File: config.mk
export PLATFORM = ihp-sg13g2
export DESIGN_NAME = wb_arbiter2
export DESIGN_NICKNAME = d
export VERILOG_FILES = /design/src/rtl/wb_pkg.sv /design/src/rtl/wb_timeout_counter.sv /design/src/rtl/wb_arbiter2.sv
export SDC_FILE = /design/constraint.sdc
export NUM_CORES = 1
export LEC_CHECK = 0
export BUFFER_PORTS_ARGS = -buffer_cell sg13g2_buf_2
export CAP_MARGIN = 30
export CORE_MARGIN = 18
export CORE_UTILIZATION = 30
export DETAILED_ROUTE_END_ITERATION = 10
export PLACE_DENSITY_LB_ADDON = 0.08
export SLEW_MARGIN = 10
export SYNTH_ARGS = -nofsm -noshare
export SYNTH_HDL_FRONTEND = slang
export SYNTH_SLANG_ARGS = --single-unit
File: constraint.sdc
create_clock -name clk -period 1.35 [get_ports clk]
set_input_delay 0.135 -clock clk [delete_from_list [all_inputs] [get_ports clk]]
set_output_delay 0.135 -clock clk [all_outputs]
set_load 0.1 [all_outputs]
File: src/rtl/wb_pkg.sv
// wb_pkg: definitions shared by the two-master Wishbone arbiter.
//   state_t   : arbiter FSM encoding (idle, master 0 owns, master 1 owns)
//   GNT_*     : one-hot grant patterns, bit0 = master 0
//   WB_AW/DW  : default address / data widths
//   gnt_of()  : state -> one-hot grant decode
package wb_pkg;

  typedef enum logic [1:0] {
    ST_IDLE = 2'd0,
    ST_OWN0 = 2'd1,
    ST_OWN1 = 2'd2
  } state_t;

  localparam logic [1:0] GNT_NONE = 2'b00;
  localparam logic [1:0] GNT_M0   = 2'b01;
  localparam logic [1:0] GNT_M1   = 2'b10;

  localparam int WB_AW = 32;
  localparam int WB_DW = 32;

  function automatic logic [1:0] gnt_of(input state_t s);
    logic [1:0] g;
    g = GNT_NONE;
    case (s)
      ST_OWN0: g = GNT_M0;
      ST_OWN1: g = GNT_M1;
      default: g = GNT_NONE;
    endcase
    return g;
  endfunction

endpackage

File: src/rtl/wb_timeout_counter.sv
// wb_timeout_counter: bus-stall watchdog for the arbiter.
//   clk    : system clock, rising edge
//   reset  : asynchronous, active-low
//   en     : a strobe is outstanding this cycle with no acknowledge
//   clr    : the owning master is releasing the bus this cycle
//   expire : combinational; high in the cycle the count reaches TIMEOUT-1
//            while still enabled. TIMEOUT=0 removes the watchdog.
// TIMEOUT must be below 2**TW so the count never wraps.
module wb_timeout_counter
  import wb_pkg::*;
#(
  parameter int TIMEOUT = 255,
  parameter int TW      = 8
) (
  input  logic clk,
  input  logic reset,
  input  logic en,
  input  logic clr,
  output logic expire
);

  generate
    if (TIMEOUT > 0) begin : g_wd
      localparam logic [TW-1:0] LIMIT = TW'(TIMEOUT - 1);
      logic [TW-1:0] r_cnt;

      assign expire = en && (r_cnt == LIMIT);

      // Any cycle without a pending stalled strobe restarts the count, and
      // an expiry restarts it too so a re-granted master gets a full window.
      always_ff @(posedge clk or negedge reset) begin
        if (!reset) begin
          r_cnt <= '0;
        end else if (clr || !en || expire) begin
          r_cnt <= '0;
        end else begin
          r_cnt <= r_cnt + 1'b1;
        end
      end
    end else begin : g_no_wd
      assign expire = 1'b0;
    end
  endgenerate

endmodule

File: src/rtl/wb_arbiter2.sv
// wb_arbiter2: two-master, one-slave Wishbone classic arbiter.
//   clk, reset         : clock (rising edge), asynchronous active-low reset
//   m0_* / m1_*        : master ports (adr, dat_w, we, sel, stb, cyc in;
//                        dat_r, ack, err out)
//   s_*                : slave (RAM) port (adr, dat_w, we, sel, stb, cyc out;
//                        dat_r, ack in)
//   gnt                : one-hot current grant, bit0 = master 0
// Round-robin arbitration; the grant is locked for the whole CYC and a
// stalled strobe is aborted with a one-cycle err pulse after TIMEOUT cycles.
module wb_arbiter2
  import wb_pkg::*;
#(
  parameter int AW      = WB_AW,
  parameter int DW      = WB_DW,
  parameter int TIMEOUT = 255,
  parameter int TW      = 8
) (
  input  logic            clk,
  input  logic            reset,
  input  logic [AW-1:0]   m0_adr,
  input  logic [DW-1:0]   m0_dat_w,
  output logic [DW-1:0]   m0_dat_r,
  input  logic            m0_we,
  input  logic [DW/8-1:0] m0_sel,
  input  logic            m0_stb,
  input  logic            m0_cyc,
  output logic            m0_ack,
  output logic            m0_err,
  input  logic [AW-1:0]   m1_adr,
  input  logic [DW-1:0]   m1_dat_w,
  output logic [DW-1:0]   m1_dat_r,
  input  logic            m1_we,
  input  logic [DW/8-1:0] m1_sel,
  input  logic            m1_stb,
  input  logic            m1_cyc,
  output logic            m1_ack,
  output logic            m1_err,
  output logic [AW-1:0]   s_adr,
  output logic [DW-1:0]   s_dat_w,
  input  logic [DW-1:0]   s_dat_r,
  output logic            s_we,
  output logic [DW/8-1:0] s_sel,
  output logic            s_stb,
  output logic            s_cyc,
  input  logic            s_ack,
  output logic [1:0]      gnt
);

  state_t     r_state;
  logic       r_last;   // index of the master that most recently held the bus
  logic [1:0] r_err;
  logic       w_own0;
  logic       w_own1;
  logic       w_wd_en;
  logic       w_wd_clr;
  logic       w_expire;

  assign w_own0 = (r_state == ST_OWN0);
  assign w_own1 = (r_state == ST_OWN1);
  assign gnt    = gnt_of(r_state);

  // Slave-side mux. Strobe is qualified by cyc so the release cycle
  // never presents a stray strobe to the RAM.
  always_comb begin
    s_adr   = '0;
    s_dat_w = '0;
    s_we    = 1'b0;
    s_sel   = '0;
    s_stb   = 1'b0;
    s_cyc   = 1'b0;
    if (w_own0) begin
      s_adr   = m0_adr;
      s_dat_w = m0_dat_w;
      s_we    = m0_we;
      s_sel   = m0_sel;
      s_stb   = m0_stb & m0_cyc;
      s_cyc   = m0_cyc;
    end else if (w_own1) begin
      s_adr   = m1_adr;
      s_dat_w = m1_dat_w;
      s_we    = m1_we;
      s_sel   = m1_sel;
      s_stb   = m1_stb & m1_cyc;
      s_cyc   = m1_cyc;
    end
  end

  // An ack seen while idle reaches nobody.
  assign m0_ack   = w_own0 & s_ack;
  assign m1_ack   = w_own1 & s_ack;
  assign m0_err   = r_err[0];
  assign m1_err   = r_err[1];
  assign m0_dat_r = s_dat_r;
  assign m1_dat_r = s_dat_r;

  // Ack in the expiry cycle masks en, so the ack wins over the timeout.
  assign w_wd_en  = (w_own0 | w_own1) & s_stb & ~s_ack;
  assign w_wd_clr = (w_own0 & ~m0_cyc) | (w_own1 & ~m1_cyc);

  wb_timeout_counter #(
    .TIMEOUT (TIMEOUT),
    .TW      (TW)
  ) u_wd (
    .clk    (clk),
    .reset  (reset),
    .en     (w_wd_en),
    .clr    (w_wd_clr),
    .expire (w_expire)
  );

  always_ff @(posedge clk or negedge reset) begin
    if (!reset) begin
      r_state <= ST_IDLE;
      r_last  <= 1'b1;
      r_err   <= GNT_NONE;
    end else begin
      r_err <= GNT_NONE;
      case (r_state)
        ST_IDLE: begin
          // On a tie the master that did not go last wins.
          if (m0_cyc && m1_cyc) begin
            r_state <= r_last ? ST_OWN0 : ST_OWN1;
          end else if (m0_cyc) begin
            r_state <= ST_OWN0;
          end else if (m1_cyc) begin
            r_state <= ST_OWN1;
          end
        end
        ST_OWN0: begin
          if (w_expire) begin
            r_err   <= GNT_M0;
            r_state <= ST_IDLE;
            r_last  <= 1'b0;
          end else if (!m0_cyc) begin
            r_last  <= 1'b0;
            r_state <= m1_cyc ? ST_OWN1 : ST_IDLE;
          end
        end
        ST_OWN1: begin
          if (w_expire) begin
            r_err   <= GNT_M1;
            r_state <= ST_IDLE;
            r_last  <= 1'b1;
          end else if (!m1_cyc) begin
            r_last  <= 1'b1;
            r_state <= m0_cyc ? ST_OWN0 : ST_IDLE;
          end
        end
        default: r_state <= ST_IDLE;
      endcase
    end
  end

endmodule

=== Word-level counts from Yosys, hierarchy flattened ===
Index checks and enable logic that the tools add are counted.

* Register bits after elaboration: 13
* Bits of input ports: 177
* Output and inout port bits: 141
* Logic and storage cells: 66

* Add/subtract/negate cells: 1
* Equal/unequal tests: 6
* Multiplexer cells: 33
* Bitwise gates (word level): 13
* Reductions and logical operators: 9

{| class="wikitable"
|+ Operators by type and width
! kind !! count
|-
| $mux W32 || 4
|-
| $mux W2 || 10
|-
| $mux W1 || 12
|-
| $add A8 B1 Y8 const B || 1
|-
| $and A1 B1 Y1 || 8
|-
| $eq A8 B8 Y1 const B || 1
|-
| $mux W4 || 2
|-
| $mux W8 || 1
|-
| $pmux W2 S2 || 2
|-
| $ne A3 B2 Y1 const B || 2
|-
| $pmux W2 S3 || 1
|-
| $reduce_and A3 Y1 || 2
|-
| $ne A4 B4 Y1 const B || 1
|-
| $not A1 Y1 || 3
|-
| $eq A2 B1 Y1 const B || 1
|-
| $eq A2 B2 Y1 const B || 1
|-
| $logic_and A1 B1 Y1 || 2
|-
| $logic_not A2 Y1 || 1
|-
| $logic_or A1 B1 Y1 || 2
|-
| $or A1 B1 Y1 || 2
|-
| $pmux W1 S2 || 1
|-
| $reduce_bool A2 Y1 || 1
|-
| $logic_not A1 Y1 || 1
|}

=== Depth between registers and ports, before layout ===
Gate-level depths: netlist (run 1).

* Word-level depth: 9
* Mapped depth: 6
* Mapped depth without buffers: 5

=== Modules after synthesis ===
From an unflattened synthesis (run 1), not the netlist that was laid out.

* Cells, all modules: 300
* Area, all modules: 3,205.2 µm²

{| class="wikitable"
|+ Modules (own cells, without submodules)
! module !! instances !! cells each !! area each (µm²) !! seq. area each (µm²)
|-
| wb_arbiter2 || 1 || 256 || 2,468.6 || 244.9
|-
| wb_timeout_counter || 1 || 44 || 736.6 || 391.9
|}

=== Worst setup path after synthesis (run 1) ===
OpenSTA, ideal clock, no wires.

* Path type: flip-flop to output port
* From: register r_state[1]
* To: output s_adr[23]
* Arrival: 1,229 ps
* Required time: 1,215 ps
* Setup slack: -14 ps
* Stages on the path, launching flop included: 6
* Buffers on the path: 2
* Cell sequence: dfrbpq_1 -> buf_2 -> nor2_1 -> buf_1 -> a22oi_1 -> inv_1

* Word-level cells in the longest chain between the ends: 3
* Elaborated cells between the ends (all ways): 4
* Those cells by class: eq/ne (2); mux (2)

{| class="wikitable"
|+ RTL lines
! element !! RTL line !! RTL
|-
| start, declared || wb_arbiter2.sv:49 || <nowiki>state_t r_state;</nowiki>
|-
| start signal, assigned || wb_arbiter2.sv:122 || <nowiki>r_state <= r_last ? ST_OWN0 : ST_OWN1;</nowiki>
|-
| start signal, assigned || wb_arbiter2.sv:136 || <nowiki>r_state <= m1_cyc ? ST_OWN1 : ST_IDLE;</nowiki>
|-
| start signal, assigned || wb_arbiter2.sv:146 || <nowiki>r_state <= m0_cyc ? ST_OWN0 : ST_IDLE;</nowiki>
|-
| $eq A2 B2 Y1 || wb_arbiter2.sv:59 || <nowiki>assign w_own1 = (r_state == ST_OWN1);</nowiki>
|-
| $mux W32 || wb_arbiter2.sv:78 || <nowiki>end else if (w_own1) begin</nowiki>
|-
| $mux W32 * || wb_arbiter2.sv:71 || <nowiki>if (w_own0) begin</nowiki>
|-
| end, declared || wb_arbiter2.sv:38 || <nowiki>output logic [AW-1:0] s_adr,</nowiki>
|}

Mark *: on every way between the ends. The rest lies on a longest branch, timed or not.

=== Worst setup path in the final report (run 1) ===
* From: register r_state[0]
* To: output s_adr[5]

Same word-level chain as after synthesis.

==> results of run 1 <==
[layer usage]
layer	share of wire	wire (um)	vias to the layer above
Metal4	0.033	511	2
Metal1	-	-	1252
Metal2	0.50	7623	1254
Metal3	0.47	7240	91
Metal5	0.000065	1	-
[where the power goes]
group | switching, W | internal [W]
Combinational | 0.00185 | 0.00134
Clock | 0.0000787 | 0.0000841
Sequential | 0.0000109 | 0.000544
[critical path, cell delays in order, from the launching register on]
cell and delay (ns):
sg13g2_dfrbpq_1 0.19, sg13g2_inv_2 0.06, sg13g2_nand2_2 0.08, sg13g2_inv_2 0.06
sg13g2_buf_4 0.12, sg13g2_buf_2 0.13, sg13g2_a22oi_1 0.09, sg13g2_inv_1 0.05
sg13g2_buf_4 0.16
[path summary, 6_finish.rpt]
path / to / from
min in group asynchronous: u_wd.g_wd.r_cnt[2]$_DFF_PN0_ / reset
min reg2reg: u_wd.g_wd.r_cnt[6]$_DFF_PN0_ / u_wd.g_wd.r_cnt[6]$_DFF_PN0_
max: s_adr[5] / r_state[0]$_DFFE_PN0P_
max reg2reg: r_state[0]$_DFFE_PN0P_ / r_state[1]$_DFFE_PN0P_
max in group asynchronous: u_wd.g_wd.r_cnt[1]$_DFF_PN0_ / reset
min: r_state[1]$_DFFE_PN0P_ / m1_cyc
[what timing repair did]
item	in CTS	in global routing
gates resized for setup	23	22
hold buffers	0	0
endpoints found under the setup margin	51	64
pin swaps	0	1
[registers in the layout, indices dropped and copies added, names as in the netlist]
| name | cells |
|---|---|
| u_wd.g_wd.r_cnt | 8 |
| r_state | 2 |
| r_last | 1 |
| r_err | 2 |
[per-stage QoR]
| stage | utilization | total power, W | hold slack (ns) |
|---|---|---|---|
| 2_1_floorplan | - | 0.002514 | 0.2251 |
| 3_3_place_gp | 0.6971 | 0.003625 | 0.2705 |
| 3_5_place_dp | 0.6971 | 0.003646 | 0.2705 |
| 4_1_cts | 0.7124 | 0.003855 | 0.1406 |
| 5_1_grt | 0.7225 | 0.004021 | 0.1515 |
| 6_report | 0.7225 | 0.003902 | 0.1461 |
[layout by cell type (no fill, tap or decap)]
cell               n
sg13g2_buf_1      15
sg13g2_xnor2_1     4
sg13g2_and3_1      1
sg13g2_nand2_1     3
sg13g2_a22oi_1    71
sg13g2_nor4_2      1
sg13g2_buf_16     51
sg13g2_a221oi_1    1
sg13g2_xor2_1      2
sg13g2_buf_8       7
sg13g2_and2_1      6
sg13g2_nor2_1     13
sg13g2_dfrbpq_1   13
sg13g2_nand2b_1    1
sg13g2_nor2_2      1
sg13g2_and4_1      1
sg13g2_nand4_1     2
sg13g2_buf_4      16
sg13g2_or3_1       1
sg13g2_nand2_2     1
sg13g2_inv_2       5
sg13g2_buf_2     169
sg13g2_inv_1      72
sg13g2_o21ai_1     2
sg13g2_nor3_1      3
sg13g2_nor2b_1     4
sg13g2_a21oi_1     1
sg13g2_nand3_1     2
[logic make-up after synthesis]
kind of cell	Yosys count	share of synthesized area
flip-flops	13	0.2196
AO/OA/AOI/OAI	75	0.2800
AND/OR/NAND/NOR	40	0.1239
buffers and inverters	157	0.3466
XOR/XNOR	6	0.03003
[final cells by class]
type	instances	area (sq um)	area share
sequential	13	636.9	0.09525
inverter	76	422.8	0.06323
multi-input combinational	121	1268	0.1897
clock inverter	1	5.443	0.0008141
timing repair buffer	255	4309	0.6445
clock buffer	3	43.55	0.006513
==> impl_metrics.sql, run 1 <==
INSERT INTO impl_metrics (metric_group, metric, value, unit) VALUES
('setup_path', 'setup_crit_end_kind', 'output port', ''),
('setup_path', 'setup.worst_path.class', 'reg2out', ''),
('floorplan', 'die_width', '134.4', 'um'),
('floorplan', 'placeableCoreArea', '9253', 'sq um'),
('floorplan', 'nWellTaps', '0', ''),
('synth', 'synth_seq_cells', '13', ''),
('synth', 'synth_top_area_cell', 'sg13g2_a22oi_1', ''),
('sta', 'timing.final.crit_period', '1.250', 'ns'),
('power', 'vdd_drop_max', '6674', 'uV'),
('sta', 'rsz0062_at_grt', 'false', ''),
('global_route', 'first_pass_grt_wire_length', '20.97', 'mm'),
('synth', 'synth-warning-count', '1', ''),
('setup_path', 'arrival', '1.12', 'ns'),
('synth', 'synth_flop_cell', 'sg13g2_dfrbpq_1', ''),
('outcome', 'status', 'complete, no violations', ''),
('clock_tree', 'post-cts-setup-buffer-count', '0', ''),
('finish', 'area_delta_synth_final', '130.3', '%'),
('route', 'drt-wirelength-per-cell', '32.79', 'um'),
('synth', 'mappedNetlistNets', '468', ''),
('sta', 'timing_worst_slew_pin_value', '0.2349', 'ns'),
('global_route', 'grt.busiest_layer', 'Metal2', ''),
('placement', 'place.detailed.instances', '465', ''),
('placement', 'hpwlAfterDp', '13.77', 'mm'),
('finish', 'instances_no_fill', '469', ''),
('placement', 'placed_cell_area', '6450', 'sq um'),
('worst_hold_path', 'worstHoldPathCells', '3', ''),
('sta', 'worst_slack', '0.09991', 'ns'),
('power', 'power_density', '583.6', 'nW/um^2'),
('sta', 'setup_tns', '0', 'ns'),
('floorplan', 'floorplan_die_area', '18060', 'sq um'),
('sta', 'fmax', '0.7999', 'GHz'),
('setup_path', 'flop2flop_setup_slack', '0.21', 'ns'),
('placement', 'place_ws', '0.03599', 'ns'),
('placement', 'place.port_buffers', '221', ''),
('clock_tree', 'cts_tree', 'built', ''),
('global_route', 'grt_pass1_vias', '2576', ''),
('route', 'detail-route-antenna-nets', '0', ''),
('route', 'viasPerCell', '5.542', ''),
('run', 'max_cap_violations', '0', ''),
('clock_tree', 'cts-root-buf', 'sg13g2_buf_4', ''),
('setup_path', 'req_time_crit_path', '1.22', 'ns'),
('global_route', 'antenna_found_initial', '0', ''),
('global_route', 'grt_util_all_layers', '0.1096', ''),
('sta', 'hold_violations', '0', ''),
('setup_path', 'critPathLaunchType', 'flop', ''),
('global_route', 'use_metal2', '0.2670', ''),
('synth', 'synth_top_area_share', '0.2656', ''),
('sta', 'max_slew_margin', '0.9063', ''),
('floorplan', 'pin_count', '318', ''),
('floorplan', 'start_util', '0.3137', ''),
('finish', 'share_of_post_route_cells_with_drive_strength_above_1', '0.5352', ''),
('finish', 'antenna-diode-count', '0', ''),
('setup_path', 'path_max_fanout', '8', ''),
('sta', 'maxSlewViolCount', '0', ''),
('synth', 'post_synth_inst_count', '291', ''),
('synth', 'synth_cell_area', '2903', 'sq um'),
('global_route', 'global_route.usage.metal3', '0.1792', ''),
('sta', 'timing.clock.skew', '0.001439', 'ns'),
('route', 'dr_total_vias', '2599', ''),
('sta', 'fin_crit_sh', '0.9260', ''),
('global_route', 'metal4_usage', '0.002625', ''),
('route', 'detailedRoute.firstIterationViolations', '211', ''),
('placement', 'gp_congestion', '0.6000', ''),
('clock_tree', 'clock_path_buffers', '2', ''),
('clock_tree', 'clk_pin_slew_worst_paths', '0.05', 'ns'),
('synth', 'synthDistinctLibCells', '22', ''),
('finish', 'num-fill-cells', '442', ''),
('synth', 'synth_most_common_cell', 'sg13g2_buf_1', ''),
('sta', 'setup-violations-final', '0', ''),
('route', 'routed_wl', '15.38', 'mm'),
('clock_tree', 'clkLatencyLatePin', '0.17', 'ns');
(Power assumes the default switching activity.)
==> run 2, diff against run 1 <==
--- a/config.mk
+++ b/config.mk
@@ -8,7 +8,8 @@
 export BUFFER_PORTS_ARGS = -buffer_cell sg13g2_buf_2
 export CAP_MARGIN = 30
 export CORE_MARGIN = 18
-export CORE_UTILIZATION = 30
+export CORE_UTILIZATION = 31
+export CTS_BUF_LIST = sg13g2_buf_4 sg13g2_buf_8
 export DETAILED_ROUTE_END_ITERATION = 10
 export PLACE_DENSITY_LB_ADDON = 0.08
 export SLEW_MARGIN = 10
==> impl_metrics.sql, run 2 (same netlist as run 1, synthesis figures left out) <==
INSERT INTO impl_metrics (metric_group, metric, value, unit) VALUES
('placement', 'place.port_buffers', '221', ''),
('global_route', 'first_pass_grt_wire_length', '20.15', 'mm'),
('route', 'dr_total_vias', '2500', ''),
('sta', 'timing.clock.skew', '0.003135', 'ns'),
('sta', 'setup-violations-final', '0', ''),
('sta', 'fin_crit_sh', '0.9435', ''),
('floorplan', 'placeableCoreArea', '9117', 'sq um'),
('route', 'routed_wl', '14.69', 'mm'),
('clock_tree', 'postCtsHoldBufs', '0', ''),
('sta', 'drv_fanout', '0', ''),
('setup_path', 'critPathLaunchType', 'flop', ''),
('global_route', 'pin_count_of_the_biggest_net_entering_global_routing', '9', ''),
('power', 'cellLeakagePower', '247.6', 'nW'),
('floorplan', 'rows', '25', ''),
('global_route', 'grt_pass1_vias', '2469', ''),
('finish', 'ff_latch_area', '638.7', 'sq um'),
('clock_tree', 'cts-root-buf', 'sg13g2_buf_4', ''),
('route', 'drt-wirelength-per-cell', '31.59', 'um'),
('placement', 'placed_cell_area', '6543', 'sq um'),
('finish', 'registers.top_by_ff_count', 'u_wd.g_wd.r_cnt', ''),
('finish', 'finalNetCount', '643', ''),
('placement', 'hpwlAfterDp', '13.06', 'mm'),
('clock_tree', 'htree_num_levels', '1', ''),
('floorplan', 'nWellTaps', '0', ''),
('run', 'max_cap_violations', '0', ''),
('power', 'post-layout-total-power', '0.003969', 'W'),
('finish', 'area_delta_synth_final', '135.9', '%'),
('floorplan', 'die_width', '132.8', 'um'),
('finish', 'multiInputGateArea', '1268', 'sq um'),
('outcome', 'status', 'complete, no violations', ''),
('placement', 'place_ws', '0.06685', 'ns'),
('finish', 'num-fill-cells', '412', ''),
('route', 'detail-route-antenna-nets', '0', ''),
('sta', 'timing.final.crit_period', '1.274', 'ns'),
('finish', 'antenna-diode-count', '0', ''),
('power', 'power_density', '579.6', 'nW/um^2'),
('setup_path', 'setup.worst_path.class', 'reg2out', ''),
('finish', 'most-common-layout-cells', 'sg13g2_buf_2, sg13g2_a22oi_1, sg13g2_inv_1', ''),
('placement', 'gp_congestion', '0.6041', ''),
('clock_tree', 'clk_pin_slew_worst_paths', '0.05', 'ns'),
('route', 'drc', '0', ''),
('route', 'viasPerCell', '5.376', ''),
('clock_tree', 'cts_inserted_buffers', '3', ''),
('global_route', 'antenna_found_initial', '0', ''),
('worst_hold_path', 'hold_class', 'in2reg', ''),
('clock_tree', 'clkLatencyLatePin', '0.17', 'ns'),
('sta', 'maxSlewViolCount', '0', ''),
('finish', 'share_of_post_route_cells_with_drive_strength_above_1', '0.5699', ''),
('finish', 'layout_commonest_cell', 'sg13g2_buf_2', ''),
('finish', 'number_of_flip_flops_in_the_largest_register', '8', ''),
('setup_path', 'arrival', '1.14', 'ns'),
('setup_path', 'setup_crit_end_kind', 'output port', ''),
('power', 'vdd_drop_max', '6747', 'uV'),
('route', 'detailedRoute.firstIterationViolations', '117', ''),
('finish', 'biggestRegsByFlops', 'u_wd.g_wd.r_cnt x8, r_err x2, r_state x2', ''),
('floorplan', 'start_util', '0.3184', ''),
('sta', 'fmax', '0.7851', 'GHz'),
('sta', 'timing_worst_slew_pin_value', '0.2254', 'ns'),
('route', 'drt_pass1_iterations', '4', ''),
('clock_tree', 'cts_tree', 'built', ''),
('floorplan', 'floorplan_die_area', '17630', 'sq um'),
('sta', 'max_slew_margin', '0.9101', ''),
('setup_path', 'req_time_crit_path', '1.22', 'ns'),
('finish', 'final_standard_cell_area_without_fillers', '6848', 'sq um'),
('clock_tree', 'post-cts-setup-buffer-count', '0', ''),
('clock_tree', 'clock_path_buffers', '2', ''),
('floorplan', 'floorplan.die.height', '132.8', 'um'),
('floorplan', 'pin_count', '318', ''),
('clock_tree', 'clock_sinks', '13', ''),
('sta', 'hold_violations', '0', ''),
('sta', 'worst_slack', '0.07623', 'ns'),
('global_route', 'gr-total-overflow', '0', ''),
('global_route', 'grt_util_all_layers', '0.1076', ''),
('setup_path', 'path_max_fanout', '8', '');
==> run 2: metrics by stage <==
step / instances / TNS (ns) / utilization / hold WS [ns]
after global placement: 461 / 0 / 0.7176 / 0.2705
final: 465 / 0 / 0.7510 / 0.1463
after CTS: 465 / -0.01613 / 0.7371 / 0.1440
after detailed placement: 461 / 0 / 0.7176 / 0.2705
after floorplan: 291 / 0 / - / 0.2251
after global routing: 465 / -0.01283 / 0.7510 / 0.1402
==> run 2: routing by layer <==
layer   global-route usage  vias up  wire (um)
Metal5                   0        -          0
Metal4            0.005645        0        573
Metal3              0.1589      106       6233
Metal2              0.2823     1152       7884
Metal1                   -     1242          -
==> run 2: layout make-up <==
class                   count  area share
clock buffers               3    0.006359
flip-flops and latches     13     0.09327
clock inverters             1   0.0007949
multi-input cells         121      0.1852
repair buffers            251      0.6494
inverters                  76     0.06492
==> run 2: critical path, stage by stage, from the launching register on <==
cell,delay (ns)
sg13g2_dfrbpq_2,0.21
sg13g2_inv_2,0.06
sg13g2_nand2_2,0.08
sg13g2_inv_1,0.06
sg13g2_buf_4,0.12
sg13g2_buf_2,0.13
sg13g2_a22oi_1,0.09
sg13g2_inv_1,0.05
sg13g2_buf_4,0.16
==> run 2: timing repair <==
| action | in CTS | in global routing |
|---|---|---|
| cloned | 0 | 0 |
| gates resized for setup | 31 | 36 |
| hold endpoints to repair | 0 | 0 |
| endpoints found under the setup margin | 59 | 71 |
==> run 2: path summary, 6_finish.rpt <==
kind | startpoint | cells after the start | end | slack, ns
worst max-delay path | r_state[0]$_DFFE_PN0P_ | 8 | s_adr[5] | 0.08
worst min-delay path | m0_cyc | 2 | r_state[0]$_DFFE_PN0P_ | 0.15
worst max register to register | u_wd.g_wd.r_cnt[1]$_DFF_PN0_ | 5 | r_state[0]$_DFFE_PN0P_ | 0.18
worst min register to register | u_wd.g_wd.r_cnt[5]$_DFF_PN0_ | 2 | u_wd.g_wd.r_cnt[5]$_DFF_PN0_ | 0.34
max in group asynchronous | reset | 2 | u_wd.g_wd.r_cnt[3]$_DFF_PN0_ | 0.90
min in group asynchronous | reset | 1 | u_wd.g_wd.r_cnt[5]$_DFF_PN0_ | 0.20
==> run 2: report_power, final <==
group	internal [W]	total, W	switching, W
clock network	0.0000841	0.000161	0.0000764
logic	0.00140	0.00325	0.00185
registers	0.000546	0.000560	0.0000144
total	0.00203	0.00397	0.00194
==> run 3, diff against run 2 <==
--- a/config.mk
+++ b/config.mk
@@ -8,11 +8,12 @@
 export BUFFER_PORTS_ARGS = -buffer_cell sg13g2_buf_2
 export CAP_MARGIN = 30
 export CORE_MARGIN = 18
-export CORE_UTILIZATION = 31
+export CORE_UTILIZATION = 33
 export CTS_BUF_LIST = sg13g2_buf_4 sg13g2_buf_8
 export DETAILED_ROUTE_END_ITERATION = 10
 export PLACE_DENSITY_LB_ADDON = 0.08
 export SLEW_MARGIN = 10
 export SYNTH_ARGS = -nofsm -noshare
 export SYNTH_HDL_FRONTEND = slang
+export SYNTH_HIERARCHICAL = 1
 export SYNTH_SLANG_ARGS = --single-unit
==> constraint.sdc (replaced) <==
create_clock -name clk -period 1.35 [get_ports clk]
set_input_delay 0.0675 -clock clk [delete_from_list [all_inputs] [get_ports clk]]
set_output_delay 0.0675 -clock clk [all_outputs]
set_load 0.1 [all_outputs]
==> impl_metrics.sql, run 3 <==
INSERT INTO impl_metrics (metric_group, metric, value, unit) VALUES
('setup_path', 'crit_chain', 'inv_1 > nand4_1 > a21oi_2 > and4_1 > nand2_1 > nor2_2 > inv_1 > a221oi_1 > nor2b_1', ''),
('power', 'vdd_drop_max', '8502', 'uV'),
('clock_tree', 'htree_num_levels', '1', ''),
('global_route', 'grt_pass1_vias', '2499', ''),
('setup_path', 'path_max_fanout', '4', ''),
('synth', 'mappedNetlistNets', '477', ''),
('clock_tree', 'cts_inserted_buffers', '3', ''),
('sta', 'fin_crit_sh', '0.9413', ''),
('clock_tree', 'cts-root-buf', 'sg13g2_buf_4', ''),
('clock_tree', 'postCtsHoldBufs', '0', ''),
('setup_path', 'setup_crit_end_kind', 'flop', ''),
('global_route', 'grt_util_all_layers', '0.1019', ''),
('synth', 'synthDistinctLibCells', '25', ''),
('synth', 'synth_top_area_share', '0.2403', ''),
('sta', 'setup-violations-final', '0', ''),
('power', 'power_density', '855.1', 'nW/um^2'),
('setup_path', 'cp_num_buf_inv', '2', ''),
('clock_tree', 'clock_sinks', '13', ''),
('sta', 'timing.clock.skew', '0.0006204', 'ns'),
('global_route', 'pin_count_of_the_biggest_net_entering_global_routing', '9', ''),
('clock_tree', 'clkLatencyLatePin', '0.17', 'ns'),
('finish', 'finalNetCount', '652', ''),
('sta', 'fmax', '0.7869', 'GHz'),
('finish', 'layout.core_utilization', '0.6875', ''),
('synth', 'synth_flop_cell', 'sg13g2_dfrbpq_1', ''),
('floorplan', 'pin_count', '318', ''),
('setup_path', 'dominant_delay_contributor_by_cell_family_on_the_critical_path', 'simple AND/OR/NAND/NOR gates', ''),
('sta', 'rsz0062_at_grt', 'true', ''),
('sta', 'setup_tns', '0', 'ns'),
('route', 'drc', '0', ''),
('setup_path', 'cp_slowest_cell', 'sg13g2_dfrbpq_1', ''),
('setup_path', 'critPathLaunchType', 'flop', ''),
('floorplan', 'rows', '25', ''),
('route', 'detail-route-antenna-nets', '0', ''),
('finish', 'number_of_flip_flops_in_the_largest_register', '8', ''),
('finish', 'area_delta_synth_final', '98.30', '%'),
('synth', 'synth_area_per_cell', '10.69', 'sq um'),
('setup_path', 'setup.worst_path.class', 'reg2reg', ''),
('global_route', 'gr-total-overflow', '0', ''),
('global_route', 'first_pass_grt_wire_length', '19.86', 'mm'),
('setup_path', 'cp-startpoint', 'r_state[0]$_DFFE_PN0P_', ''),
('clock_tree', 'cts_tree', 'built', ''),
('placement', 'place_ws', '0.03885', 'ns'),
('placement', 'gp_congestion', '0.5845', ''),
('synth', 'synth_cell_area', '3208', 'sq um'),
('synth', 'post_synth_inst_count', '300', ''),
('synth', 'synth.area.top_cells', 'sg13g2_a22oi_1, sg13g2_dfrbpq_1, sg13g2_buf_1', ''),
('global_route', 'antenna_found_initial', '0', ''),
('finish', 'most-common-layout-cells', 'sg13g2_buf_2, sg13g2_a22oi_1, sg13g2_inv_1', ''),
('sta', 'worst_slack', '0.07920', 'ns'),
('floorplan', 'nWellTaps', '0', ''),
('setup_path', 'arrival', '1.33', 'ns'),
('setup_path', 'critical_path.reg2reg.startpoint', 'r_state[0]$_DFFE_PN0P_', ''),
('floorplan', 'placeableCoreArea', '9253', 'sq um'),
('sta', 'timing.final.crit_period', '1.271', 'ns'),
('placement', 'place.port_buffers', '221', ''),
('sta', 'hold_violations', '0', ''),
('finish', 'antenna-diode-count', '0', ''),
('synth', 'yosysSeqAreaShare', '0.1987', ''),
('synth', 'synth_top_area_cell', 'sg13g2_a22oi_1', ''),
('route', 'viasPerCell', '5.361', ''),
('synth', 'synth_seq_cells', '13', ''),
('synth', 'synth_most_common_cell', 'sg13g2_inv_1', ''),
('route', 'drt_pass1_iterations', '4', ''),
('sta', 'timing_worst_slew_pin_value', '0.2274', 'ns'),
('clock_tree', 'clock_path_buffers', '2', ''),
('route', 'detailedRoute.firstIterationViolations', '160', ''),
('sta', 'drv_fanout', '0', ''),
('synth', 'post_synth_most_frequent_cells', 'sg13g2_inv_1, sg13g2_a22oi_1, sg13g2_buf_1', ''),
('placement', 'hpwlAfterDp', '13.14', 'mm'),
('power', 'post-layout-total-power', '0.005440', 'W'),
('route', 'drt-wirelength-per-cell', '30.85', 'um'),
('worst_hold_path', 'hold_class', 'in2reg', ''),
('finish', 'share_of_post_route_cells_with_drive_strength_above_1', '0.5422', ''),
('route', 'dr_total_vias', '2541', ''),
('floorplan', 'floorplan_die_area', '18120', 'sq um'),
('clock_tree', 'clk_pin_slew_worst_paths', '0.05', 'ns'),
('synth', 'synth-warning-count', '4', ''),
('floorplan', 'floorplan.die.height', '134.6', 'um'),
('sta', 'maxSlewViolCount', '0', ''),
('run', 'max_cap_violations', '0', ''),
('sta', 'max_slew_margin', '0.9093', ''),
('floorplan', 'start_util', '0.3467', ''),
('finish', 'layout_commonest_cell', 'sg13g2_buf_2', ''),
('setup_path', 'cpMostUsedCell', 'sg13g2_inv_1', ''),
('setup_path', 'cp_slowest_stage_delay', '0.19', 'ns'),
('route', 'routed_wl', '14.62', 'mm'),
('outcome', 'status', 'complete, no violations', ''),
('finish', 'biggestRegsByFlops', 'u_wd/g_wd.r_cnt x8, r_err x2, r_state x2', ''),
('worst_hold_path', 'worst_hold_startpoint', 'm0_cyc', ''),
('setup_path', 'req_time_crit_path', '1.41', 'ns'),
('power', 'cellLeakagePower', '271.1', 'nW'),
('finish', 'registers.top_by_ff_count', 'u_wd/g_wd.r_cnt', ''),
('floorplan', 'die_width', '134.6', 'um');
-- run 3: cell types whose count changed in the layout (fill, tap and decap cells not counted), sizes merged, moves of 4 or more --
cell   before  now
a21oi       1    7
nand2       4   10
nor2       14   10
nor2b       4    8
o21ai       2    6
xnor2       4    0
-- run 3: area by class of cell --
cell class | instances | area (sq um)
Clock buffer | 3 | 43.55
Clock inverter | 1 | 5.443
Fill cell | 448 | 2892
Inverter | 73 | 419.1
Multi-Input combinational cell | 132 | 1350
Sequential cell | 13 | 636.9
Timing Repair Buffer | 252 | 3906
-- run 3: final timing paths --
check                                         endpoint  cells past startpoint  slack [ns]
worst max-delay path            r_state[0]$_DFFE_PN0P_                      9        0.08
worst min-delay path            r_state[0]$_DFFE_PN0P_                      2        0.08
worst max register to register  r_state[0]$_DFFE_PN0P_                      9        0.08
worst min register to register      r_last$_DFFE_PN1P_                      2        0.30
max in group asynchronous           r_last$_DFFE_PN1P_                      2        0.96
min in group asynchronous           r_err[1]$_DFF_PN0_                      1        0.13
-- run 3: what timing repair did --
| action | CTS | global route |
|---|---|---|
| setup buffers | 0 | 0 |
| gates resized for setup | 24 | 36 |
| pin swaps | 0 | 1 |
| setup endpoints to repair | 54 | 63 |
-- run 3: logic make-up after synthesis --
kind of cell / count (synthesis) / synth area share
flip-flops: 13 / 0.1987
buffers and inverters: 155 / 0.3838
AND/OR/NAND/NOR: 44 / 0.1217
AO/OA/AOI/OAI: 87 / 0.2901
multiplexers: 1 / 0.005661
-- run 3: layer usage --
layer | GRT usage | vias to the layer above | wire, um | part of all wire
Metal3 | 0.1671 | 107 | 6846 | 0.47
Metal2 | 0.2454 | 1152 | 7294 | 0.50
Metal1 | - | 1282 | - | -
Metal4 | 0.004705 | 0 | 481 | 0.033
Metal5 | 0 | - | 0 | 0
-- run 3: where the power goes --
group	internal, W	switching (W)	total [W]
logic	0.00182	0.00288	0.00470
registers	0.000564	0.0000141	0.000578
clock network	0.0000841	0.0000766	0.000161
-- run 3: stage by stage --
step / instance area (sq um) / std cells / hold slack (ns)
2_1_floorplan: 3208 / 300 / 0.1576
3_3_place_gp: 6071 / 470 / 0.1355
3_5_place_dp: 6071 / 470 / 0.1355
4_1_cts: 6214 / 474 / 0.07221
5_1_grt: 6361 / 474 / 0.07482
6_report: 6361 / 474 / 0.07687
